## src/rtl/matriz_3x3_loader_if.sv

```systemverilog
// Handshake bus between the element producer, the 3x3 loader and the
// determinant consumer. The master side drives elements and out_ready.
interface matriz_3x3_loader_if #(
    parameter int ELEM_W = 8
);
    logic                  clear;
    logic                  in_valid;
    logic                  in_ready;
    logic [ELEM_W-1:0]     in_data;
    logic                  in_last;
    logic                  out_valid;
    logic                  out_ready;
    logic [9*ELEM_W-1:0]   matriz_3x3;
    logic                  frame_err;

    modport master (
        output clear, in_valid, in_data, in_last, out_ready,
        input  in_ready, out_valid, matriz_3x3, frame_err
    );

    modport slave (
        input  clear, in_valid, in_data, in_last, out_ready,
        output in_ready, out_valid, matriz_3x3, frame_err
    );
endinterface

```

## src/rtl/matriz_3x3_loader.sv

```systemverilog
// Packs nine row-major elements into one 3x3 matrix word (element a in the
// MSBs) and holds it on a valid/ready output while the next frame assembles.
module matriz_3x3_loader #(
    parameter int ELEM_W = 8
) (
    input  logic             clk,
    input  logic             rst,
    matriz_3x3_loader_if.slave bus
);
    logic [3:0]               count;
    logic [7:0][ELEM_W-1:0]   asm_q;
    logic [9*ELEM_W-1:0]      matriz_q;
    logic                     out_valid_q;
    logic                     frame_err_q;
    logic                     in_ready_w;
    logic                     last_slot;
    logic                     beat;
    logic                     bad_frame;
    logic                     complete;

    assign last_slot  = (count == 4'd8);
    // Only the 9th element can collide with an untaken matrix; earlier
    // slots live in the assembly buffer and never stall.
    assign in_ready_w = !(last_slot && out_valid_q && !bus.out_ready);
    assign beat       = bus.in_valid && in_ready_w;
    assign bad_frame  = beat && (bus.in_last != last_slot);
    assign complete   = beat && bus.in_last && last_slot;

    assign bus.in_ready   = in_ready_w;
    assign bus.out_valid  = out_valid_q;
    assign bus.matriz_3x3 = matriz_q;
    assign bus.frame_err  = frame_err_q;

    always_ff @(posedge clk or posedge rst) begin
        if (rst) begin
            count       <= '0;
            asm_q       <= '0;
            matriz_q    <= '0;
            out_valid_q <= 1'b0;
            frame_err_q <= 1'b0;
        end else if (bus.clear) begin
            count       <= '0;
            asm_q       <= '0;
            out_valid_q <= 1'b0;
            frame_err_q <= 1'b0;
        end else begin
            frame_err_q <= bad_frame;

            if (bad_frame || complete)
                count <= '0;
            else if (beat)
                count <= count + 4'd1;

            // Slot 0 sits at the top of the packed buffer so the final
            // concatenation lands element a in the MSBs.
            if (beat && !bad_frame && !last_slot)
                asm_q[3'd7 - count[2:0]] <= bus.in_data;

            if (complete) begin
                matriz_q    <= {asm_q, bus.in_data};
                out_valid_q <= 1'b1;
            end else if (out_valid_q && bus.out_ready) begin
                out_valid_q <= 1'b0;
            end
        end
    end
endmodule

```

## src/flat_wrapper.sv

```systemverilog
// flat-port wrapper written by rule: the top's interface ports become plain ports
module matriz_3x3_loader_flat 
#(
    parameter int ELEM_W = 8
)
  (clk, rst, bus_clear, bus_in_valid, bus_in_data, bus_in_last, bus_out_ready, bus_in_ready, bus_out_valid, bus_matriz_3x3, bus_frame_err);
  matriz_3x3_loader_if #(.ELEM_W(ELEM_W)) bus_i ();
  input  logic clk;
  input  logic rst;
  input wire logic [$bits(bus_i.clear)-1:0] bus_clear;
  input wire logic [$bits(bus_i.in_valid)-1:0] bus_in_valid;
  input wire logic [$bits(bus_i.in_data)-1:0] bus_in_data;
  input wire logic [$bits(bus_i.in_last)-1:0] bus_in_last;
  input wire logic [$bits(bus_i.out_ready)-1:0] bus_out_ready;
  output wire logic [$bits(bus_i.in_ready)-1:0] bus_in_ready;
  output wire logic [$bits(bus_i.out_valid)-1:0] bus_out_valid;
  output wire logic [$bits(bus_i.matriz_3x3)-1:0] bus_matriz_3x3;
  output wire logic [$bits(bus_i.frame_err)-1:0] bus_frame_err;
  assign bus_i.clear = bus_clear;
  assign bus_i.in_valid = bus_in_valid;
  assign bus_i.in_data = bus_in_data;
  assign bus_i.in_last = bus_in_last;
  assign bus_i.out_ready = bus_out_ready;
  assign bus_in_ready = bus_i.in_ready;
  assign bus_out_valid = bus_i.out_valid;
  assign bus_matriz_3x3 = bus_i.matriz_3x3;
  assign bus_frame_err = bus_i.frame_err;
  matriz_3x3_loader #(.ELEM_W(ELEM_W)) u_core (.clk(clk), .rst(rst), .bus(bus_i));
endmodule
```

## config.mk

```make
export PLATFORM = asap7
export DESIGN_NAME = matriz_3x3_loader_flat
export DESIGN_NICKNAME = d
export VERILOG_FILES = /design/src/rtl/matriz_3x3_loader_if.sv /design/src/rtl/matriz_3x3_loader.sv /design/src/flat_wrapper.sv
export SDC_FILE = /design/constraint.sdc
export NUM_CORES = 1
export LEC_CHECK = 0
export ABC_AREA = 1
export ABC_CLOCK_PERIOD_IN_PS = 960
export BUFFER_PORTS_ARGS = -buffer_cell BUFx3_ASAP7_75t_R
export CORE_MARGIN = 3
export CORE_UTILIZATION = 25
export CORNER = TC
export CTS_CLUSTER_DIAMETER = 8
export DETAILED_ROUTE_END_ITERATION = 10
export PLACE_DENSITY = 0.51
export SETUP_SLACK_MARGIN = 50.0
export SLEW_MARGIN = 20
export SYNTH_ARGS = -nofsm -noshare
export SYNTH_HDL_FRONTEND = slang
export SYNTH_SLANG_ARGS = --single-unit
export TNS_END_PERCENT = 1
```

## constraint.sdc

```tcl
# times in ps, capacitances in fF
create_clock -name clk -period 960 [get_ports clk]
set_clock_uncertainty 10 [all_clocks]
set_input_delay 192 -clock clk [delete_from_list [all_inputs] [get_ports clk]]
set_output_delay 192 -clock clk [all_outputs]
set_load 0.5 [all_outputs]
```

======== Word-level counts from Yosys, hierarchy flattened ========
Index checks and enable logic that the tools add are counted.
operators by class
  $add $sub $neg .......................... 2
  order comparisons ....................... 2
  eq/ne operators ......................... 2
  mux-type cells .......................... 12
  bitwise gates (word level) .............. 1
  reductions and logical operators ........ 19
operator list
  kind                 number
  $mux 64              2
  $bwmux 64            1
  $demux 8 s3          1
  $mux 4               3
  $logic_and 1x1->1    10
  $mux 8               1
  $reduce_bool 3->1    2
  $add 4x1->4 const B  1
  $eq 4x4->1 const B   1
  $logic_not 1->1      4
  $lt 3x4->1 const B   1
  $mux 1               4
  $ge 3x1->1 const B   1
  $sub 3x3->3 const A  1
  $reduce_and 2->1     1
  $reduce_bool 2->1    1
  $logic_or 1x1->1     1
  $ne 1x1->1           1
  $not 1->1            1
word-level totals
  bits in registers ....................... 142
  output and inout bits ................... 75
  logic and storage cells ................. 50

======== Logic depth before layout (Yosys ltp) ========
Gate-level depths: netlist of the first run.
  depth in word-level cells ............... 11
  gate-level depth with buffers ........... 9
  gate-level depth less buffers ........... 7

======== Worst setup path before layout of the first run ========
No wires, ideal clock.
  path kind ............................... input port to output port
  start point ............................. in bus_out_ready
  end point ............................... out bus_in_ready
  arrival ................................. 223.8 ps
  required time ........................... 758.0 ps
  path slack .............................. 534.2 ps
  stages .................................. 2
  path buffers ............................ 0
  cells stage by stage .................... NOR2x1 -> NAND2x1
on the way
  longest elaborated chain between the ends .. 3
RTL lines
  element            RTL line                 RTL
  start, declared    flat_wrapper.sv:14       input wire logic [$bits(bus_i.out_ready)-1:0] bus_out_ready;
  $logic_not 1->1    matriz_3x3_loader.sv:24  assign in_ready_w = !(last_slot && out_valid_q && !bus.out_ready);
  $logic_and 1x1->1  matriz_3x3_loader.sv:24
  $logic_not 1->1    matriz_3x3_loader.sv:24
  end, declared      flat_wrapper.sv:15       output wire logic [$bits(bus_i.in_ready)-1:0] bus_in_ready;
Every way passes these cells.

======== Final worst setup path of the first run ========
  start point ............................. reg u_core.count[1]
  end point ............................... out bus_in_ready
on the way
  longest elaborated chain between the ends .. 4
RTL lines
  element                          RTL line                 RTL
  start, declared                  matriz_3x3_loader.sv:10  logic [3:0] count;
  start signal, assigned           matriz_3x3_loader.sv:52  count <= count + 4'd1;
  $eq 4x4->1                       matriz_3x3_loader.sv:21  assign last_slot = (count == 4'd8);
  $logic_and 1x1->1 (2 in series)  matriz_3x3_loader.sv:24
  $logic_not 1->1                  matriz_3x3_loader.sv:24
Every way passes these cells.

==> metrics.yaml, run 1 <==
outcome: "finished, final reports clean"
final_hold_viol_count: 0
synthTopCellsByArea: "DFFASRHQNx1 (47%), OAI21x1 (14%), NAND3x1 (10%)"
clock_sinks: 142
io_buffers: 88
cp_slowest_stage_delay_ps: 88
powerDensity_nw_per_um2: 2615
worstHoldPathCells: 1
clock.fmax_ghz: 2.099
gp_congestion: 0.5216
path_delay_family: "flip-flops"
placementRows: 78
synth_warnings: 1
cp-end-kind: "output pin"
syn_avg_cell_area_um2: 0.1532
synthSimpleGateAreaFrac_pct: 26.73
fin_cells: 1124
post-place-cells: 1091
most-common-layout-cells: "INVx1 (146), DFFASRHQNx1 (142), TIEHIx1 (142), OAI21x1 (138), NAND2x1 (109)"
maxCapViolCount: 0
seq_area_um2: 53.83
finalWirelength_um: 2480
postCtsSetupBuffers: 0
htree_levels: 4
grt_usage_pct: 4.092
hold_path.class: "register to register"
pwr-share-seq_pct: 27.6
grt_pass1_vias: 6190
yosys_register_bits: 142
grt_overflow_total: 0
drt_iter0_drc: 101
synth_comb_area_leader: "simple AND/OR/NAND/NOR gates"
p_leak_uw: 0.1034
async_reset_ff_share_pct: 100.0
synth_compound_area_share_pct: 15.26
final_common_cell: "INVx1"
cts_root_buf: "BUFx8"
vias: 6713
max-slew-margin-rel_pct: 29.05
die_h_um: 27.36
switching_share_pct: 29.23
m2Wirelength_um: 1017
die_w_um: 27.36
fin_crit_ps: 476.5
power.share.clock_pct: 64.8
path_buf_inv: 1
die_area_um2: 748.3
crit_required_ps: 758
internal_power_uw: 251.2
path_max_fanout: 7
worstSetupStartpointType: "register"
synthAdderAreaFrac_pct: 0
reg2reg_depth: 8
netlist_instances: 744
cts_resized: 0
drive_gt1_share_pct: 19.63
via_per_inst: 5.972
nets: 970
worst_slew_pin_slew_ps: 227.0
wl_m3_um: 1187
drc: 0
synth_top_flop_cell: "DFFASRHQNx1"
nFillCells: 2073
grt_pass1_wl_um: 3762
rsz0062_at_grt: "no"
start_util_pct: 25.38
route.m4.wl_um: 195
drtPass1Iterations: 3
arrival_ps: 274
cts_buffers: 17
routed.top_layer: "M5"
synth-xor-area-share_pct: 0.2813
pwr-share-comb_pct: 7.6
core_um2: 449.2
holdBufCountCts: 0
cp_cell_sequence: "NAND2x2, NOR2x2, NAND2x1, BUFx3"
grt_max_degree: 84
netlist_area_um2: 114.0
dpl.hpwl_um: 1739
synthDistinctLibCells: 24
syn2layout_area_growth_pct: 19.09
slew_viol_final: 0
max-clock-path-buffers: 2
setup_violations: 0
ant_nets: 0
p_switching_uw: 103.8
wl_per_cell_um: 2.206
yosys.area.top_type: "DFFASRHQNx1"
worstSetupPathType: "register to output pin"
num_io_pins: 89
synth.yosys.seq_area_share_pct: 47.21
cp_slowest_cell: "DFFASRHQNx1"
clock_latency_ps: 82
cts_tree: "built"
finalSetupTns_ps: 0
clk_pin_slew_worst_paths_ps: 13
multi_input_area_um2: 48.19
synth_top_area_share_pct: 47.21
peakVddDrop_mv: 1.481
finalCritPeriodShare_pct: 49.63
cp.depth: 4
diodes: 0
-- layout make-up --
cell class	count	area share [%]
Sequential cell	142	39.64
Clock buffer	24	4.918
Clock inverter	7	0.4080
Timing Repair Buffer	96	6.786
Tie cell	142	4.574
Tap cell	156	3.350
Multi-Input combinational cell	409	35.49
Inverter	148	4.832
-- flip-flops by register name (all words and copies together) (netlist names) --
register and count:
u_core.asm_q 64, u_core.bus.matriz_3x3 72, u_core.bus.out_valid 1, u_core.count 4, u_core.bus.frame_err 1
-- Yosys cell counts, types with 2 or more instances --
cell type    count
DFFASRHQNx1    142
BUFx4f           8
AO21x1           8
NOR2x2           2
INVx1          148
BUFx2           16
OAI21x1        138
NOR2x1           9
BUFx12f          6
NAND2x2         36
BUFx3            4
NAND3x1         73
AOI21x1          3
AND2x2          12
AND2x4           8
NAND2x1        109
XOR2x2           2
AND3x1           5
BUFx6f          10
-- through the flow --
step                util, %  total power [µW]  worst slack [ps]  cell area (µm²)  hold slack (ps)
floorplan                 -             123.0             373.9            120.2            44.81
detailed placement    28.42             126.1             419.1            127.7            46.55
CTS                   30.03             357.8             482.4            134.9            46.51
global route          30.23             366.1             471.5            135.8            47.48
finish                30.23             355.1             483.5            135.8            45.92
global placement      28.42             126.1             422.4            127.7            46.43
-- logic make-up after synthesis --
| group | Yosys count |
|---|---|
| DFF | 142 |
| buffers and inverters | 192 |
| AOI/OAI and AO/OA | 151 |
| other | 1 |
| xor gates and xnor gates | 2 |
| and+or+nand+nor | 256 |
-- power groups by stage --
stage	sequential (µW)	clock, µW	combinational, µW
floorplan	99.7	0	23.4
global placement	100	0	25.9
detailed placement	100	0	26.0
CTS	98.1	234	26.0
global route	98.0	239	28.8
finish	98.0	230	26.9
-- path summary, 6_finish.rpt --
check | startpoint | end | slack [ps]
worst min-delay path | u_core.asm_q[56] | u_core.asm_q[56] | 46
worst max-delay path | u_core.count[1] | bus_in_ready | 484
worst max register to register | u_core.count[2] | u_core.bus.matriz_3x3[44] | 573
max in group asynchronous | rst | u_core.bus.matriz_3x3[12] | 679
worst min register to register | u_core.asm_q[56] | u_core.asm_q[56] | 46
min in group asynchronous | rst | u_core.bus.matriz_3x3[61] | 124
-- routing by layer --
metal | track usage (%) | vias up
M3 | 7.885 | 227
M6 | 0 | 0
M1 | - | 2563
M4 | 1.808 | 72
M7 | 0 | -
M5 | 1.202 | 0
M2 | 9.079 | 3851
No activity file was read; power rests on OpenSTA's default activity.
==> inputs of run 2 (changes only) <==
--- a/config.mk
+++ b/config.mk
@@ -6,7 +6,7 @@
 export NUM_CORES = 1
 export LEC_CHECK = 0
 export ABC_AREA = 1
-export ABC_CLOCK_PERIOD_IN_PS = 960
+export ABC_CLOCK_PERIOD_IN_PS = 450
 export BUFFER_PORTS_ARGS = -buffer_cell BUFx3_ASAP7_75t_R
 export CORE_MARGIN = 3
 export CORE_UTILIZATION = 25
==> constraint.sdc (replaced) <==
# times in ps, capacitances in fF
create_clock -name clk -period 450 [get_ports clk]
set_clock_uncertainty 10 [all_clocks]
set_input_delay 90 -clock clk [delete_from_list [all_inputs] [get_ports clk]]
set_output_delay 90 -clock clk [all_outputs]
set_load 0.5 [all_outputs]
==> run 2 against run 1 <==
Against the previous run:
- first-iteration DRC count up 13%
- largest power group unchanged
- clock power up 110%
- global-route usage up 0.084 points
- critical path depth up 2
- critical path type is now register to register
==> metrics.yaml, run 2 (synthesized netlist as in run 1, its figures left out) <==
outcome: "finished, final reports clean"
most-common-layout-cells: "INVx1 (146), DFFASRHQNx1 (142), TIEHIx1 (142), OAI21x1 (138), NAND2x1 (109)"
cp-end-kind: "register"
max-slew-margin-rel_pct: 15.14  # -14 points
finalCritPeriodShare_pct: 83.63
crit_required_ps: 495  # -263 ps
r2r-start: "u_core.count[1]"
dpl.hpwl_um: 1798  # +3.4%
num_io_pins: 89  # unchanged
grt_pass1_wl_um: 3813  # +1.4%
clk_pin_slew_worst_paths_ps: 12  # about the same
hold_path.class: "primary input to asynchronous set/reset pin"
reg2reg_depth: 6  # -2
die_h_um: 27.36  # unchanged
via_per_inst: 5.958  # -0.24%
cp_cell_sequence: "NAND2x2, NOR2x2, NAND2x2, BUFx10, OAI21x1, NAND2x2"
path_delay_family: "simple AND/OR/NAND/NOR gates"
drive_gt1_share_pct: 19.88  # +0.25 points
startpoint: "u_core.count[1]"
max-clock-path-buffers: 2  # unchanged
seq_area_um2: 53.83  # unchanged
grt_max_degree: 87  # +3.6%
path_buf_inv: 1  # unchanged
nets: 972  # +0.21%
design_area_um2: 135.8  # about the same
htree_levels: 4  # unchanged
grt_usage_pct: 4.176  # +0.084 points
regToRegSetupSlack_ps: 74  # -500 ps
syn2layout_area_growth_pct: 19.14  # about the same
wl_per_cell_um: 2.218  # +0.54%
finalSetupTns_ps: 0  # unchanged
worst_slew_pin_slew_ps: 271.5  # +44.51 ps
cts_root_buf: "BUFx8"
die_area_um2: 748.3  # unchanged
cts_resized: 0  # unchanged
gp_congestion: 0.5167  # -0.94%
vias: 6715  # +0.030%
path_max_fanout: 73  # +66
grt_pass1_vias: 6271  # +1.3%
p_leak_uw: 0.1037  # +0.28%
multi_input_area_um2: 48.19  # unchanged
placementRows: 78  # unchanged
postCtsSetupBuffers: 0  # unchanged
peakVddDrop_mv: 2.933  # +98%
nFillCells: 2100  # +1.3%
diodes: 0  # unchanged
cts_buffers: 17  # unchanged
final_hold_viol_count: 0  # unchanged
cp_slowest_stage_delay_ps: 88  # about the same
maxCapViolCount: 0  # unchanged
holdBufCountCts: 0  # unchanged
powerDensity_nw_per_um2: 5583  # +110%
clock_latency_ps: 78  # -4 ps
drt_iter0_drc: 114  # +13%
io_buffers: 88  # unchanged
rsz0062_at_grt: "no"
final_common_cell: "INVx1"
arrival_ps: 422  # +147 ps
ant_nets: 0  # unchanged
crit_top_cell: "NAND2x2"
core_um2: 449.2  # unchanged
finalWirelength_um: 2500  # +0.81%
drtPass1Iterations: 2  # -1
grt_overflow_total: 0  # unchanged
crit_end: "u_core.bus.matriz_3x3[54]"
die_w_um: 27.36  # unchanged
start_util_pct: 25.38  # unchanged
worstSetupPathType: "register to register"
placed_area_um2: 128.5  # +0.64%
clock_sinks: 142  # unchanged
cts_tree: "built"
cp_slowest_cell: "DFFASRHQNx1"
slew_viol_final: 0  # unchanged
setup_violations: 0  # unchanged
cp.depth: 6  # +2
worstSetupStartpointType: "register"
fin_crit_ps: 376.3
timing.rr.end: "u_core.bus.matriz_3x3[54]"
whs_ps: 13.43  # -32.49 ps
largest_reg_flops: 72  # unchanged
drc: 0  # unchanged
clock.fmax_ghz: 2.657
==> run 2: worst min-delay path by stage <==
stage | from | endpoint | cells past startpoint
finish | rst | u_core.bus.matriz_3x3[35] | 2
CTS | rst | u_core.bus.matriz_3x3[34] | 2
detailed placement | u_core.asm_q[62] | u_core.asm_q[62] | 1
floorplan | u_core.asm_q[0] | u_core.asm_q[0] | 1
global placement | u_core.asm_q[16] | u_core.asm_q[16] | 1
global route | rst | u_core.bus.matriz_3x3[35] | 2
==> run 2: metrics by stage <==
| stage | utilization (%) | total power, µW | worst slack, ps | std cells |
|---|---|---|---|---|
| 2_1_floorplan | - | 262.4 | 162.6 | 885 |
| 3_3_place_gp | 28.60 | 270.8 | 90.99 | 1095 |
| 3_5_place_dp | 28.60 | 271.0 | 86.51 | 1095 |
| 4_1_cts | 30.24 | 766.4 | 74.70 | 1127 |
| 5_1_grt | 30.24 | 783.5 | 64.92 | 1127 |
| 6_report | 30.24 | 758.4 | 73.67 | 1127 |
==> run 2: power by group <==
group	switching (µW)	internal [µW]
Sequential	2.30	207
Clock	172	321
Combinational	46.0	10.4
Total	220	538
==> run 2: layout make-up <==
type | instances | area share, %
Tie cell | 142 | 4.572
Clock inverter | 7 | 0.4079
Tap cell | 156 | 3.349
Multi-Input combinational cell | 409 | 35.47
Sequential cell | 142 | 39.63
Clock buffer | 25 | 5.002
Inverter | 148 | 4.830
Timing Repair Buffer | 98 | 6.740
==> run 2: per-layer routing <==
layer	vias up	wire length, µm	global-route usage [%]
M4	65	193	1.845
M1	2568	-	-
M5	0	118	1.615
M6	0	0	0
M2	3887	987	8.989
M7	-	0	0
M3	195	1200	7.991
==> inputs of run 3 (changes only) <==
--- a/config.mk
+++ b/config.mk
@@ -5,15 +5,15 @@
 export SDC_FILE = /design/constraint.sdc
 export NUM_CORES = 1
 export LEC_CHECK = 0
-export ABC_AREA = 1
-export ABC_CLOCK_PERIOD_IN_PS = 450
+export ABC_AREA = 0
+export ABC_CLOCK_PERIOD_IN_PS = 310
 export BUFFER_PORTS_ARGS = -buffer_cell BUFx3_ASAP7_75t_R
 export CORE_MARGIN = 3
 export CORE_UTILIZATION = 25
 export CORNER = TC
 export CTS_CLUSTER_DIAMETER = 8
 export DETAILED_ROUTE_END_ITERATION = 10
-export PLACE_DENSITY = 0.51
+export PLACE_DENSITY = 0.52
 export SETUP_SLACK_MARGIN = 50.0
 export SLEW_MARGIN = 20
 export SYNTH_ARGS = -nofsm -noshare
==> constraint.sdc (replaced) <==
# times in ps, capacitances in fF
create_clock -name clk -period 310 [get_ports clk]
set_clock_uncertainty 10 [all_clocks]
set_input_delay 62 -clock clk [delete_from_list [all_inputs] [get_ports clk]]
set_output_delay 62 -clock clk [all_outputs]
set_load 0.5 [all_outputs]
==> run 3 against run 2 <==
Against the previous run:
- the run now ends with negative setup slack unresolved
- die area fell by 11%
- largest power group unchanged
- highest routed layer unchanged
- utilization increased by 2.1 points
- clock power is 2% higher
- setup slack worse by 85 ps
- combinational power grew 91%
- non-clock buffer count grew 42
==> metrics.yaml, run 3 <==
outcome: "finished with violations"
violations: "negative setup slack"
path_max_fanout: 2  # -97%
diodes: 0  # unchanged
post-place-cells: 936  # -15%
clock_sinks: 142  # unchanged
gp_congestion: 0.5135  # -0.62%
synthTopCellsByArea: "DFFASRHQNx1 (55%), AOI21x1 (7.8%), AND3x1 (5.8%)"
drtPass1Iterations: 4  # +2
peakVddDrop_mv: 3.117  # +6.3%
core_um2: 383.2  # -15%
netlist_area_um2: 97.57  # -14%
drt_iter0_drc: 148  # +30%
hold_path.class: "primary input to register"
pwr-share-seq_pct: 40.1  # +13 points
yosys_register_bits: 142  # unchanged
switching_share_pct: 30.07  # +1.0 points
finalCritPeriodShare_pct: 103.6
placementRows: 72  # -7.7%
clk_pin_slew_worst_paths_ps: 17  # +5 ps
whs_ps: 12.48  # -0.9460 ps
rsz0062_at_grt: "yes"
finalWirelength_um: 2404  # -3.8%
dpl.hpwl_um: 1632  # -9.2%
num_io_pins: 89  # unchanged
wl_per_cell_um: 2.409  # +8.6%
synth.yosys.seq_area_share_pct: 55.17  # +8.0 points
async_reset_ff_share_pct: 100.0  # unchanged
drc: 0  # unchanged
clock_latency_ps: 86  # +7 ps
ant_nets: 0  # unchanged
power_uw: 1022  # +35%
syn_avg_cell_area_um2: 0.1645  # +7.4%
most-common-layout-cells: "DFFASRHQNx1 (142), TIEHIx1 (142), BUFx3 (104), INVx1 (75), AOI21x1 (65)"
vias: 6407  # -4.6%
arrival_ps: 249  # -172 ps
synth_top_area_share_pct: 55.17  # +8.0 points
syn2layout_area_growth_pct: 27.14
grt_max_degree: 56  # -36%
yosys.area.top_type: "DFFASRHQNx1"
fin_crit_ps: 321.2
max-clock-path-buffers: 2  # unchanged
internal_power_uw: 714.7  # +33%
cts_tree: "built"
largest_reg_flops: 72  # unchanged
final_hold_viol_count: 0  # unchanged
via_per_inst: 6.420  # +7.7%
max-slew-margin-rel_pct: 47.94  # +33 points
slew_viol_final: 0  # unchanged
final_util_pct: 32.37  # +2.1 points
setup_violations: 5  # +5
synth_top_flop_cell: "DFFASRHQNx1"
drive_gt1_share_pct: 30.91  # +11 points
p_leak_uw: 0.1087  # +4.9%
cts_root_buf: "BUFx4"
synthTopCellsByCount: "DFFASRHQNx1 (142), INVx1 (80), AND3x1 (65), AOI21x1 (65), AO21x1 (40)"
cts_buffers: 17  # unchanged
worstSetupPathType: "register to output pin"
synthDistinctLibCells: 33  # +38%
power.share.clock_pct: 49.3  # -16 points
synth_most_common_cell: "DFFASRHQNx1"
die_area_um2: 663.3  # -11%
io_buffers: 88  # unchanged
synth_warnings: 1  # unchanged
grt_pass1_wl_um: 3590  # -5.8%
fin_cells: 998  # -11%
grt_usage_pct: 4.319  # +0.14 points
worstSetupStartpointType: "register"
maxCapViolCount: 0  # unchanged
start_util_pct: 25.46  # +0.083 points
die_h_um: 25.76  # -5.8%
die_w_um: 25.76  # -5.8%
nets: 855  # -12%
nFillCells: 1827  # -13%
pwr-share-comb_pct: 10.6  # +3.1 points
cp-end-kind: "output pin"
htree_levels: 4  # unchanged
grt_overflow_total: 0  # unchanged
clock.fmax_ghz: 3.113
crit_required_ps: 238  # -257 ps
powerDensity_nw_per_um2: 8240  # +48%
finalWorstSetupSlack_ps: -11.23  # -84.90 ps
p_switching_uw: 307.3  # +40%
grt_pass1_vias: 5770  # -8.0%
netlist_instances: 593  # -20%
worst_slew_pin_slew_ps: 166.6  # -105.0 ps
==> run 3: cell count changes in the layout (fill, tap and decap cells not counted), sizes merged, moves of 8 or more <==
cell   previous run  this run
NOR3              1        34
BUF             123       161
INV             155        93
AND2             20         8
NAND2           145        34
OA21              1         9
AOI21             3        65
NAND3            73         0
OA211             0        33
OAI21           138         2
NOR2             11         1
AO21              8        42
AND3              5        65
==> run 3: metal layers <==
layer | vias up | routed length [µm] | GRT usage [%]
M7 | - | 0 | 0
M6 | 0 | 0 | 0
M5 | 0 | 113 | 1.784
M4 | 70 | 193 | 1.894
M3 | 281 | 1091 | 7.608
M2 | 3723 | 1006 | 9.977
M1 | 2333 | - | -
==> run 3: power by group through the flow <==
stage	combinational (µW)	sequential (µW)	clock [µW]
CTS	107	409	512
finish	108	410	504
global route	116	410	530
global placement	97.7	420	0
floorplan	70.8	419	0
detailed placement	97.9	420	0
==> run 3: layout make-up <==
type	instances	area (µm²)	area share, %
Timing Repair Buffer	140	14.62	11.79
Inverter	82	3.762	3.032
Clock inverter	11	1.021	0.8228
Tap cell	144	4.199	3.385
Multi-Input combinational cell	316	36.51	29.43
Tie cell	142	6.211	5.007
Clock buffer	21	3.893	3.138
Sequential cell	142	53.83	43.39
==> run 3: path summary, 6_finish.rpt <==
kind	startpoint	to	slack, ps	cells past startpoint
max	u_core.bus.out_valid	bus_in_ready	-11	3
min	bus_in_data[2]	u_core.bus.matriz_3x3[2]	12	3
max reg2reg	u_core.bus.out_valid	u_core.bus.matriz_3x3[6]	-3	8
min reg2reg	u_core.bus.matriz_3x3[38]	u_core.bus.matriz_3x3[38]	46	1
max in group asynchronous	rst	u_core.count[0]	163	5
min in group asynchronous	rst	u_core.bus.matriz_3x3[53]	16	4
==> run 3: worst max-delay path: stages, from the launching register on <==
cell and delay (ps):
DFFASRHQNx1 60, OR2x2 31, OR4x1 47, BUFx3 24
==> run 3: kinds of logic after synthesis <==
| logic type | count (synthesis) | share of synthesized area [%] |
|---|---|---|
| compound gates | 153 | 17.02 |
| xor+xnor | 1 | 0.1644 |
| buf+inv | 134 | 9.728 |
| flops | 142 | 55.17 |
| other cells | 1 | 0.04483 |
| simple gates | 162 | 17.87 |
==> run 3: metrics by stage <==
step	instance area (µm²)	worst slack [ps]	TNS, ps
after floorplan	103.8	54.59	0
after detailed placement	112.1	24.90	0
after CTS	119.7	-15.59	-15.59
after global routing	124.0	-22.70	-49.48
after global placement	112.1	29.05	0
final	124.0	-11.23	-22.35
==> run 3: repair_timing <==
action | in CTS | in global routing
gates cloned | 0 | 4
endpoints found under the hold margin | 43 | 0
setup buffers | 6 | 7
hold buffers | 13 | 0
gates resized for setup | 38 | 45
setup endpoints to repair | 127 | 205
pin swaps | 90 | 84
